File: src/rtl/osc_ker_clk_req_ctrl.sv
// Oscillator kernel-clock request controller.
// Merges peripheral/software requests, starts the oscillator and grants acks.
module osc_ker_clk_req_ctrl #(
    parameter int REQ_NUM   = 8,
    parameter int TIMEOUT   = 255,
    parameter int OFF_DELAY = 4
) (
    input  logic               i_clk,
    input  logic               rst_n,
    input  logic [REQ_NUM-1:0] per_ker_clk_req,
    input  logic               sw_osc_on,
    input  logic               osc_rdy,
    input  logic               err_clr,
    output logic               osc_en,
    output logic [REQ_NUM-1:0] per_ker_clk_ack,
    output logic [1:0]         osc_state,
    output logic               timeout_err
);

    localparam int CW_TO = $clog2(TIMEOUT + 1);
    localparam int CW_OD = $clog2(OFF_DELAY + 1);
    localparam int CW_M  = (CW_TO > CW_OD) ? CW_TO : CW_OD;
    localparam int CW    = (CW_M > 1) ? CW_M : 1;

    localparam logic [CW-1:0] TO_LAST = CW'(TIMEOUT - 1);
    localparam logic [CW-1:0] HOLD_LD =
        CW'((OFF_DELAY > 0) ? OFF_DELAY - 1 : 0);

    typedef enum logic [1:0] {
        S_OFF  = 2'd0,
        S_WAIT = 2'd1,
        S_ON   = 2'd2,
        S_HOLD = 2'd3
    } state_t;

    state_t        state_q, state_d;
    logic [CW-1:0] cnt_q, cnt_d;
    logic          err_q, err_d;
    logic          to_hit;
    logic          any_req;

    assign any_req = (|per_ker_clk_req) | sw_osc_on;

    // State, shared WAIT/HOLD counter and sticky error register
    always_ff @(posedge i_clk or negedge rst_n) begin
        if (!rst_n) begin
            state_q <= S_OFF;
            cnt_q   <= '0;
            err_q   <= 1'b0;
        end else begin
            state_q <= state_d;
            cnt_q   <= cnt_d;
            err_q   <= err_d;
        end
    end

    // Next-state and counter decode; a fresh timeout beats err_clr
    always_comb begin
        state_d = state_q;
        cnt_d   = cnt_q;
        to_hit  = 1'b0;
        unique case (state_q)
            S_OFF: begin
                if (any_req) begin
                    state_d = S_WAIT;
                    cnt_d   = '0;
                end
            end
            S_WAIT: begin
                if (osc_rdy) begin
                    state_d = S_ON;
                end else if (!any_req) begin
                    state_d = S_OFF;
                    cnt_d   = '0;
                end else if (cnt_q == TO_LAST) begin
                    state_d = S_OFF;
                    cnt_d   = '0;
                    to_hit  = 1'b1;
                end else begin
                    cnt_d = cnt_q + 1'b1;
                end
            end
            S_ON: begin
                if (!osc_rdy) begin
                    state_d = S_WAIT;
                    cnt_d   = '0;
                end else if (!any_req) begin
                    if (OFF_DELAY == 0) begin
                        state_d = S_OFF;
                        cnt_d   = '0;
                    end else begin
                        state_d = S_HOLD;
                        cnt_d   = HOLD_LD;
                    end
                end
            end
            S_HOLD: begin
                if (any_req) begin
                    if (osc_rdy) begin
                        state_d = S_ON;
                    end else begin
                        state_d = S_WAIT;
                        cnt_d   = '0;
                    end
                end else if (cnt_q == '0) begin
                    state_d = S_OFF;
                end else begin
                    cnt_d = cnt_q - 1'b1;
                end
            end
        endcase
        err_d = to_hit | (err_q & ~err_clr);
    end

    // Enable comes from the state register only; acks pass through in ON
    always_comb begin
        osc_en          = (state_q != S_OFF);
        osc_state       = state_q;
        timeout_err     = err_q;
        per_ker_clk_ack = '0;
        if (state_q == S_ON && osc_rdy) begin
            per_ker_clk_ack = per_ker_clk_req;
        end
    end

endmodule

File: config.mk
export PLATFORM = asap7
export DESIGN_NAME = osc_ker_clk_req_ctrl
export DESIGN_NICKNAME = d
export VERILOG_FILES = /design/src/rtl/osc_ker_clk_req_ctrl.sv
export SDC_FILE = /design/constraint.sdc
export NUM_CORES = 1
export LEC_CHECK = 0
export BUFFER_PORTS_ARGS = -buffer_cell BUFx2_ASAP7_75t_R
export CAP_MARGIN = 20
export CORE_MARGIN = 1.5
export CORE_UTILIZATION = 60
export CORNER = BC
export CTS_BUF_LIST = BUFx4_ASAP7_75t_R
export CTS_CLUSTER_DIAMETER = 25
export CTS_CLUSTER_SIZE = 40
export DETAILED_ROUTE_END_ITERATION = 8
export GPL_TIMING_DRIVEN = 0
export PLACE_DENSITY = 0.87
export SETUP_SLACK_MARGIN = 15.0
export SYNTH_ARGS = -nofsm -noshare
export SYNTH_HDL_FRONTEND = slang
export SYNTH_SLANG_ARGS = --single-unit
File: constraint.sdc
# times in ps, capacitances in fF
create_clock -name i_clk -period 540 [get_ports i_clk]
set_input_delay 108 -clock i_clk [delete_from_list [all_inputs] [get_ports i_clk]]
set_output_delay 108 -clock i_clk [all_outputs]
set_load 1 [all_outputs]
==> key figures, run 1 <==
Synth
  – FF+latch count, synth: 11
  – Synthesized netlist cell count: ~140
  – Synthesized area: between 15 and 20 um2
  – Ys Warns: 1
  – Cell variety after synth: 31
  – Synth Area per Inst: 0.125 um2
  – Sequential share of the synthesized area: 0.242

Final layout
  – Share of layout cells above drive strength 1: 0.392
  – Inserted Diodes: 0
  – Commonest non-fill, non-tap cell in the layout: BUFx2
  – Area Growth Syn to Fin: 21.5%
  – Most frequent cells in the layout: BUFx2, AND2x2, INVx1, DFFASRHQNx1, TIEHIx1
  – Fillers: 149
  – Nets: 190

Worst hold path
  – Min-delay worst type: reg2reg

Placed design
  – Port Buffers: 24
  – DPL Wire Length: 299 um
  – Placer Congestion: around 0.57
  – Dpl ws: 224 ps

Setup path
  – CP arrival: ~210 ps
  – CP peak stage delay: between 20 and 30 ps
  – Crit. End Element: primary output
  – Worst setup SP type: input pin
  – Most used cell, CP: BUFx2
  – Setup CP Type: in2out
  – CP required: between 400 and 500 ps
  – CP max FO: 10
  – Critical path, cell by cell: BUFx2 > AND3x1 > BUFx2 > AND2x2 > BUFx2
  – Crit path max-delay cell type: BUFx2
  – Top delay family on crit path: buffers and inverters
  – CP Buf/Inv Count: 3

Route
  – DRT Pass-1 Iters: 4
  – Routed Antenna Nets: 0
  – DRC viols: 0
  – Initial DRC Count: 49
  – Routed len/inst: 1.76 um
  – Vias per cell: about 7
  – Routed wire length: ~380 um
  – Total number of vias: 1496

Pwr
  – Peak VDD IR: approximately 5000 uV
  – Power Density: 6620 mW/mm2
  – P_leak: 12.2 nW

CTS
  – Post_cts resized: 0
  – Worst-Skew Late Latency: between 30 and 40 ps
  – Root Buffer: BUFx4
  – Clock Sinks: 11
  – Post-CTS Hold Fix Bufs: 0
  – CTS Buf Count: 3
  – Worst-case clock buffer depth: 2
  – Clk pin slew, worst setup/hold paths: 12 ps
  – CTS tree: done
  – Setup Fix Bufs, Post-CTS: 0
  – H-tree depth: 1

STA
  – Setup ws final: ~220 ps
  – Fmax: 3140 MHz
  – Final Critical Period: roughly 320 ps
  – Slew @ Worst Pin: 54.9 ps
  – Tcrit/Tclk final: 0.590
  – Worst clock skew: 1.24 ps
  – Setup_tns: 0 ps
  – Final Hold Fails: 0
  – Max Slew Vio Count: 0
  – Hold slack: 39.9 ps
  – Slew Limit Headroom: 0.828
  – RSZ-0062 raised after global routing: false
  – Final setup viols: 0

Global route
  – GRT Resource Usage Total: 0.0686
  – First-pass GRT wire length: about 630 um
  – GR Overflow Total: 0
  – Pin count of the biggest net entering global routing: 12
  – Number of global-route vias before repair: 1405

Floorplan
  – Die Y: 8.36 um
  – Core ar.: 27.1 um2
  – FP Rows: 19
  – Die width: between 8 and 9 um
  – Die area: 69.8 um2
  – Io pins: 25
  – Initial core utilization: 0.634

Job
  – Max cap viols: 0

Run status
  – Status: complete, no violations
## cell families (layout without fill, tap and decap cells)
group | count (synthesis) | count (layout) | share of synthesized area
xor gates and xnor gates | 1 | 1 | 0.00931
and+or+nand+nor | 69 | 69 | 0.396
other | 1 | 11 | 0.00254
DFF | 11 | 11 | 0.242
buffers and inverters | 22 | 50 | 0.0898
AOI/OAI and AO/OA | 34 | 34 | 0.260
## Yosys cell counts (all sizes together)
cell / count / share of area
OR2: 2 / 0.010
NAND3: 2 / 0.019
AOI22: 2 / 0.017
NOR2: 7 / 0.036
OR4: 4 / 0.024
NOR3: 3 / 0.028
DFFASRHQN: 11 / 0.24
OAI21: 2 / 0.014
NAND2: 4 / 0.020
OR3: 5 / 0.025
AND5: 3 / 0.020
BUF: 10 / 0.059
OA211: 3 / 0.020
AOI221: 1 / 0.012
AOI21: 2 / 0.014
OR5: 5 / 0.034
AO21: 4 / 0.020
XOR2: 1 / 0.0093
OA21: 5 / 0.030
AO221: 4 / 0.034
AO32: 4 / 0.027
AND2: 17 / 0.086
AOI211: 2 / 0.020
AND3: 9 / 0.047
TIEHI: 1 / 0.0025
INV: 12 / 0.030
AO211: 2 / 0.027
OAI22: 3 / 0.025
AND4: 8 / 0.047
## per-layer routing
layer / GRT usage / up-vias / share of wire / wire length, um
M1: - / 586 / - / -
M2: 0.144 / 794 / 0.33 / 125
M3: 0.133 / 103 / 0.48 / 181
M4: 0.0340 / 13 / 0.15 / 57
M5: 0.0260 / 0 / 0.034 / 13
M6: 0 / 0 / 0 / 0
M7: 0 / - / 0 / 0
## stage by stage
stage / power, mW / utilization / cells / area, um2
3_3_place_gp: 0.109 / 0.756 / 210 / 20.5
6_report: 0.139 / 0.771 / 214 / 20.9
5_1_grt: 0.144 / 0.771 / 214 / 20.9
2_1_floorplan: 0.0981 / - / 148 / 17.7
3_5_place_dp: 0.110 / 0.756 / 210 / 20.5
4_1_cts: 0.138 / 0.771 / 214 / 20.9
## path summary, 6_finish.rpt
check                             from            endpoint  slack, ps  cells past startpoint
max                            osc_rdy  per_ker_clk_ack[2]        222                      5
min in group asynchronous        rst_n            cnt_q[4]         72                      1
min reg2reg                timeout_err         timeout_err         40                      1
max in group asynchronous        rst_n        osc_state[0]        459                      1
min                        timeout_err         timeout_err         40                      1
max reg2reg                   cnt_q[6]            cnt_q[3]        319                      7
## state kept, by name, indices dropped and copies added (netlist names)
| signal | cells |
|---|---|
| cnt_q | 8 |
| osc_state | 2 |
| timeout_err | 1 |
## area by class of cell
cell class                 count  area [um2]  area share
buffer                        10        1.02      0.0488
clock buffer                   4       0.408      0.0195
inverter                      12       0.525      0.0251
multi-input combinational    104        11.5       0.548
sequential                    11        4.17       0.199
tap                           38        1.11      0.0530
tie                           11       0.481      0.0230
timing repair buffer          24        1.75      0.0836
## where the power goes
part	internal (mW)	total (mW)	switching [mW]
Combinational	0.0319	0.0750	0.0431
Sequential	0.0301	0.0352	0.00510
Clock	0.0176	0.0284	0.0108
Note: power is estimated with default switching activity, not from simulation.
==> run 2: changes to the inputs <==
--- a/config.mk
+++ b/config.mk
@@ -8,14 +8,14 @@
 export BUFFER_PORTS_ARGS = -buffer_cell BUFx2_ASAP7_75t_R
 export CAP_MARGIN = 20
 export CORE_MARGIN = 1.5
-export CORE_UTILIZATION = 60
+export CORE_UTILIZATION = 58
 export CORNER = BC
 export CTS_BUF_LIST = BUFx4_ASAP7_75t_R
 export CTS_CLUSTER_DIAMETER = 25
 export CTS_CLUSTER_SIZE = 40
 export DETAILED_ROUTE_END_ITERATION = 8
 export GPL_TIMING_DRIVEN = 0
-export PLACE_DENSITY = 0.87
+export PLACE_DENSITY = 0.85
 export SETUP_SLACK_MARGIN = 15.0
 export SYNTH_ARGS = -nofsm -noshare
 export SYNTH_HDL_FRONTEND = slang
==> constraint.sdc (replaced) <==
# times in ps, capacitances in fF
create_clock -name i_clk -period 330 [get_ports i_clk]
set_input_delay 66 -clock i_clk [delete_from_list [all_inputs] [get_ports i_clk]]
set_output_delay 66 -clock i_clk [all_outputs]
set_load 1 [all_outputs]
==> run 2 against run 1 <==
Cell area unchanged; worst hold slack got worse by 9.6 ps; combinational power increased by 67%; sequential power increased by 65%; critical path depth unchanged; worst setup slack got worse by 160 ps; routed wire length increased by 6.9%.
==> key figures, run 2 (same netlist as run 1, synthesis figures left out) <==
Route
  – DRT Pass-1 Iters: 4
  – Routed Antenna Nets: 0
  – M3 wire len: 199 um
  – Routed len/inst: 1.88 um
  – WL M4: 55 um
  – Initial DRC Count: 105
  – Vias per cell: 7.14
  – Total number of vias: 1527
  – DRC viols: 0
  – Routed wire length: 403 um
  – M2 wire length: 130 um

Setup path
  – Setup CP Type: reg2out
  – Crit path from: osc_state[1]
  – CP endpoint: per_ker_clk_ack[5]
  – CP max FO: 10
  – Crit. End Element: primary output
  – Worst reg-to-reg path cell count: 6
  – Worst setup SP type: flop
  – Reg-to-reg endpoint: cnt_q[1]
  – CP required: ~260 ps
  – Reg2reg start: osc_state[0]
  – R2r setup slk: between 100 and 150 ps
  – CP arrival: between 200 and 250 ps

Global route
  – Pin count of the biggest net entering global routing: 12
  – Number of global-route vias before repair: 1457
  – GR Overflow Total: 0
  – First-pass GRT wire length: 643 um
  – GRT Resource Usage Total: 0.0716

CTS
  – Post-CTS Hold Fix Bufs: 0
  – Post_cts resized: 0
  – Root Buffer: BUFx4
  – Clk pin slew, worst setup/hold paths: 12 ps
  – Clock Sinks: 11
  – Setup Fix Bufs, Post-CTS: 0
  – H-tree depth: 1
  – Worst-case clock buffer depth: 2
  – CTS tree: done
  – CTS Buf Count: 3
  – Worst-Skew Late Latency: 36 ps

Final layout
  – Final cell count without fillers: 214
  – Most frequent cells in the layout: BUFx2, AND2x2, INVx1, DFFASRHQNx1, TIEHIx1
  – Reg with most FFs: cnt_q
  – Nets: 190
  – Largest register FFs: 8
  – Share of layout cells above drive strength 1: 0.392
  – Inserted Diodes: 0
  – Post-route cell area: 20.9 um2
  – Commonest non-fill, non-tap cell in the layout: BUFx2
  – Area Growth Syn to Fin: 21.5%

Pwr
  – Peak VDD IR: 6500 uV
  – Total Power: approximately 230 uW
  – Power Density: 10900 mW/mm2
  – P_leak: between 10 and 15 nW

Run status
  – Status: complete, no violations

STA
  – Worst clock skew: roughly 1.3 ps
  – RSZ-0062 raised after global routing: false
  – Max Slew Vio Count: 0
  – Fmax: 3680 MHz
  – Final setup viols: 0
  – Final Hold Fails: 0
  – Slew Limit Headroom: 0.827
  – Setup_tns: 0 ps
  – Slew @ Worst Pin: between 50 and 60 ps
  – Final Critical Period: 271 ps
  – Tcrit/Tclk final: 0.822

Floorplan
  – Die Y: 8.45 um
  – Initial core utilization: 0.622
  – Die width: 8.45 um
  – FP Rows: 19
  – Core ar.: 27.7 um2
  – Io pins: 25
  – Die area: 71.4 um2

Worst hold path
  – Min-delay worst type: in2async

Placed design
  – Placed Area: 20.5 um2
  – DPL Wire Length: 312 um
  – Placed Cells: 210
  – Placer Congestion: 0.535
  – Port Buffers: 24

Job
  – Max cap viols: 0
## run 2: cell counts in the layout (fill, tap and decap cells not counted)
Identical to the previous run, type by type.
## run 2: worst max-delay path: stages, from the launching register on
cell         delay (ps)
DFFASRHQNx1          52
INVx1                29
AND3x1               27
BUFx2                26
AND2x2               19
BUFx2                13
## run 2: power by group
group / total, mW / switching (mW) / internal, mW / leakage (nW)
clock network: 0.0463 / 0.0176 / 0.0288 / 0.304
logic: 0.125 / 0.0722 / 0.0523 / 10.7
registers: 0.0580 / 0.00878 / 0.0492 / 1.18
## run 2: area by class of cell
cell class / count / area, um2
buffer: 10 / 1.02
clock buffer: 4 / 0.408
fill: 160 / 6.78
inverter: 12 / 0.525
multi-input combinational: 104 / 11.5
sequential: 11 / 4.17
tap: 38 / 1.11
tie: 11 / 0.481
timing repair buffer: 24 / 1.75
## run 2: worst min path at each step
stage               slack (ps)  cells past startpoint          end        start
global route                32                      1     cnt_q[0]        rst_n
global placement            39                      1  timeout_err  timeout_err
detailed placement          39                      1  timeout_err  timeout_err
finish                      30                      1     cnt_q[0]        rst_n
floorplan                   37                      1  timeout_err  timeout_err
CTS                         31                      1     cnt_q[4]        rst_n
## run 2: stage by stage
stage,utilization,setup slack [ps],hold WS [ps]
floorplan,-,103,37.4
global placement,0.741,78.7,38.7
detailed placement,0.741,78.0,39.0
CTS,0.755,61.3,31.3
global route,0.755,55.5,32.2
finish,0.755,58.6,30.4
## run 2: routing by layer
| metal | vias up | track usage | part of all wire |
|---|---|---|---|
| M1 | 586 | - | - |
| M2 | 788 | 0.139 | 0.32 |
| M3 | 134 | 0.145 | 0.49 |
| M4 | 19 | 0.0343 | 0.14 |
| M5 | 0 | 0.0319 | 0.042 |
| M6 | 0 | 0 | 0 |
| M7 | - | 0 | 0 |
==> run 3: changes to the inputs <==
==> constraint.sdc (replaced) <==
# times in ps, capacitances in fF
create_clock -name i_clk -period 278 [get_ports i_clk]
set_input_delay 55.6 -clock i_clk [delete_from_list [all_inputs] [get_ports i_clk]]
set_output_delay 55.6 -clock i_clk [all_outputs]
set_load 1 [all_outputs]
==> run 3 against run 2 <==
Worst hold slack lost 10 ps; via count did not move; combinational power rose by 18%; core utilization grew 0.053 points; flip-flop and latch count is the same; worst setup slack worse by 34 ps; critical path type unchanged; largest power group unchanged.
==> key figures, run 3 (same netlist as run 1, synthesis figures left out) <==
Setup path
  – Worst reg-to-reg path cell count: 6
  – Setup CP Type: reg2out
  – Reg2reg start: osc_state[0]
  – Most used cell, CP: BUFx2
  – R2r setup slk: 55 ps
  – Crit. End Element: primary output
  – CP peak stage delay: 54 ps
  – CP max FO: 10
  – Crit path max-delay cell type: DFFASRHQNx1
  – Worst setup SP type: flop
  – Reg-to-reg endpoint: cnt_q[1]
  – CP required: 222 ps
  – Crit path from: osc_state[1]
  – Critical path, cell by cell: INVx2 > AND3x1 > BUFx2 > AND2x2 > BUFx2
  – CP arrival: 197 ps

Pwr
  – Proportion of power drawn by the clock network: 0.202
  – Flop pwr share: 0.254
  – Net switching power: 117 uW
  – Peak VDD IR: slightly below 8000 uV
  – Internal Power: 155 uW
  – P_leak: 12.2 nW
  – Switching portion of total power: 0.431
  – Logic pwr share: 0.544
  – Power Density: 13000 mW/mm2

Worst hold path
  – Min-delay worst type: in2async

Route
  – Initial DRC Count: 105
  – Routed wire length: about 400 um
  – Vias per cell: between 7 and 8
  – Routed Antenna Nets: 0
  – Total number of vias: 1527
  – DRT Pass-1 Iters: 4
  – DRC viols: 0
  – Routed len/inst: 1.88 um

STA
  – Setup ws final: 25.0 ps
  – Slew @ Worst Pin: 55.5 ps
  – Final Critical Period: ~250 ps
  – Slew Limit Headroom: 0.827
  – Fmax: 3950 MHz
  – RSZ-0062 raised after global routing: false
  – Max Slew Vio Count: 0
  – Final Hold Fails: 0
  – Setup_tns: 0 ps
  – Worst clock skew: 1.26 ps
  – Final setup viols: 0
  – Hold slack: 20.0 ps
  – Tcrit/Tclk final: 0.910

Floorplan
  – Die area: 71.4 um2
  – Io pins: 25
  – Initial core utilization: 0.622
  – Die width: 8.45 um
  – Die Y: 8.45 um
  – Core ar.: 27.7 um2
  – FP Rows: 19

Final layout
  – Nets: 190
  – Register area: 4.17 um2
  – Post-route cell area: 20.9 um2
  – Multi-input logic area: 11.5 um2
  – Share of layout cells above drive strength 1: 0.398
  – Commonest non-fill, non-tap cell in the layout: BUFx2
  – Inserted Diodes: 0
  – Core Util, Final: 0.756
  – Fillers: 160
  – Reg with most FFs: cnt_q
  – Most frequent cells in the layout: BUFx2, AND2x2, INVx1, DFFASRHQNx1, TIEHIx1
  – Area Growth Syn to Fin: 21.6%
  – Largest register FFs: 8

Run status
  – Status: complete, no violations

CTS
  – Clk pin slew, worst setup/hold paths: 12 ps
  – Worst-case clock buffer depth: 2
  – Root Buffer: BUFx4
  – Clock Sinks: 11
  – H-tree depth: 1
  – Worst-Skew Late Latency: 36 ps
  – CTS tree: done
  – CTS Buf Count: 3

Global route
  – Pin count of the biggest net entering global routing: 12
  – First-pass GRT wire length: 643 um
  – GR Overflow Total: 0
  – GRT Resource Usage Total: 0.0716
  – Number of global-route vias before repair: 1457

Placed design
  – DPL Wire Length: 312 um
  – Port Buffers: 24
  – Dpl ws: 36.4 ps
  – Placed Area: 20.5 um2
  – Placer Congestion: ~0.53

Job
  – Max cap viols: 0
## run 3: timing repair
action	CTS	global route
endpoints found under the setup margin	0	4
gates resized for setup	0	1
setup buffers	0	0
hold buffers	0	0
## run 3: area by class of cell
| cell class | instances | area share |
|---|---|---|
| clock buffer | 4 | 0.0195 |
| tie | 11 | 0.0230 |
| tap | 38 | 0.0529 |
| sequential | 11 | 0.199 |
| buffer | 10 | 0.0487 |
| timing repair buffer | 24 | 0.0836 |
| inverter | 12 | 0.0258 |
| multi-input combinational | 104 | 0.547 |
## run 3: worst max-delay path by stage
stage	slack [ps]	cells after the start	to
after global placement	37	7	cnt_q[2]
after global routing	22	5	per_ker_clk_ack[4]
final	25	5	per_ker_clk_ack[5]
after floorplan	62	6	cnt_q[2]
after detailed placement	36	7	cnt_q[2]
after CTS	20	5	per_ker_clk_ack[5]
## run 3: through the flow
stage                     total power [mW]  std cells
after global placement               0.214        210
after detailed placement             0.215        210
after CTS                            0.270        214
final                                0.272        214
after floorplan                      0.190        148
after global routing                 0.279        214
## run 3: routing by layer
| layer | GRT usage | share of wire | wire length [um] | up-vias |
|---|---|---|---|---|
| M7 | 0 | 0 | 0 | - |
| M6 | 0 | 0 | 0 | 0 |
| M5 | 0.0319 | 0.042 | 17 | 0 |
| M4 | 0.0343 | 0.14 | 55 | 19 |
| M3 | 0.145 | 0.49 | 199 | 134 |
| M2 | 0.139 | 0.32 | 130 | 788 |
| M1 | - | - | - | 586 |
## run 3: power groups by stage
stage	registers, mW	logic (mW)	clock network, mW
floorplan	0.0678	0.123	0
global placement	0.0695	0.144	0
detailed placement	0.0697	0.145	0
CTS	0.0687	0.146	0.0548
global route	0.0694	0.153	0.0567
finish	0.0690	0.148	0.0550
## run 3: critical path: cells and delay by family, from the launching register on
| kind | cells | cell delay, ps |
|---|---|---|
| flip-flops | 1 | 54 |
| AND/OR/NAND/NOR | 2 | 44 |
| buffers and inverters | 3 | 60 |
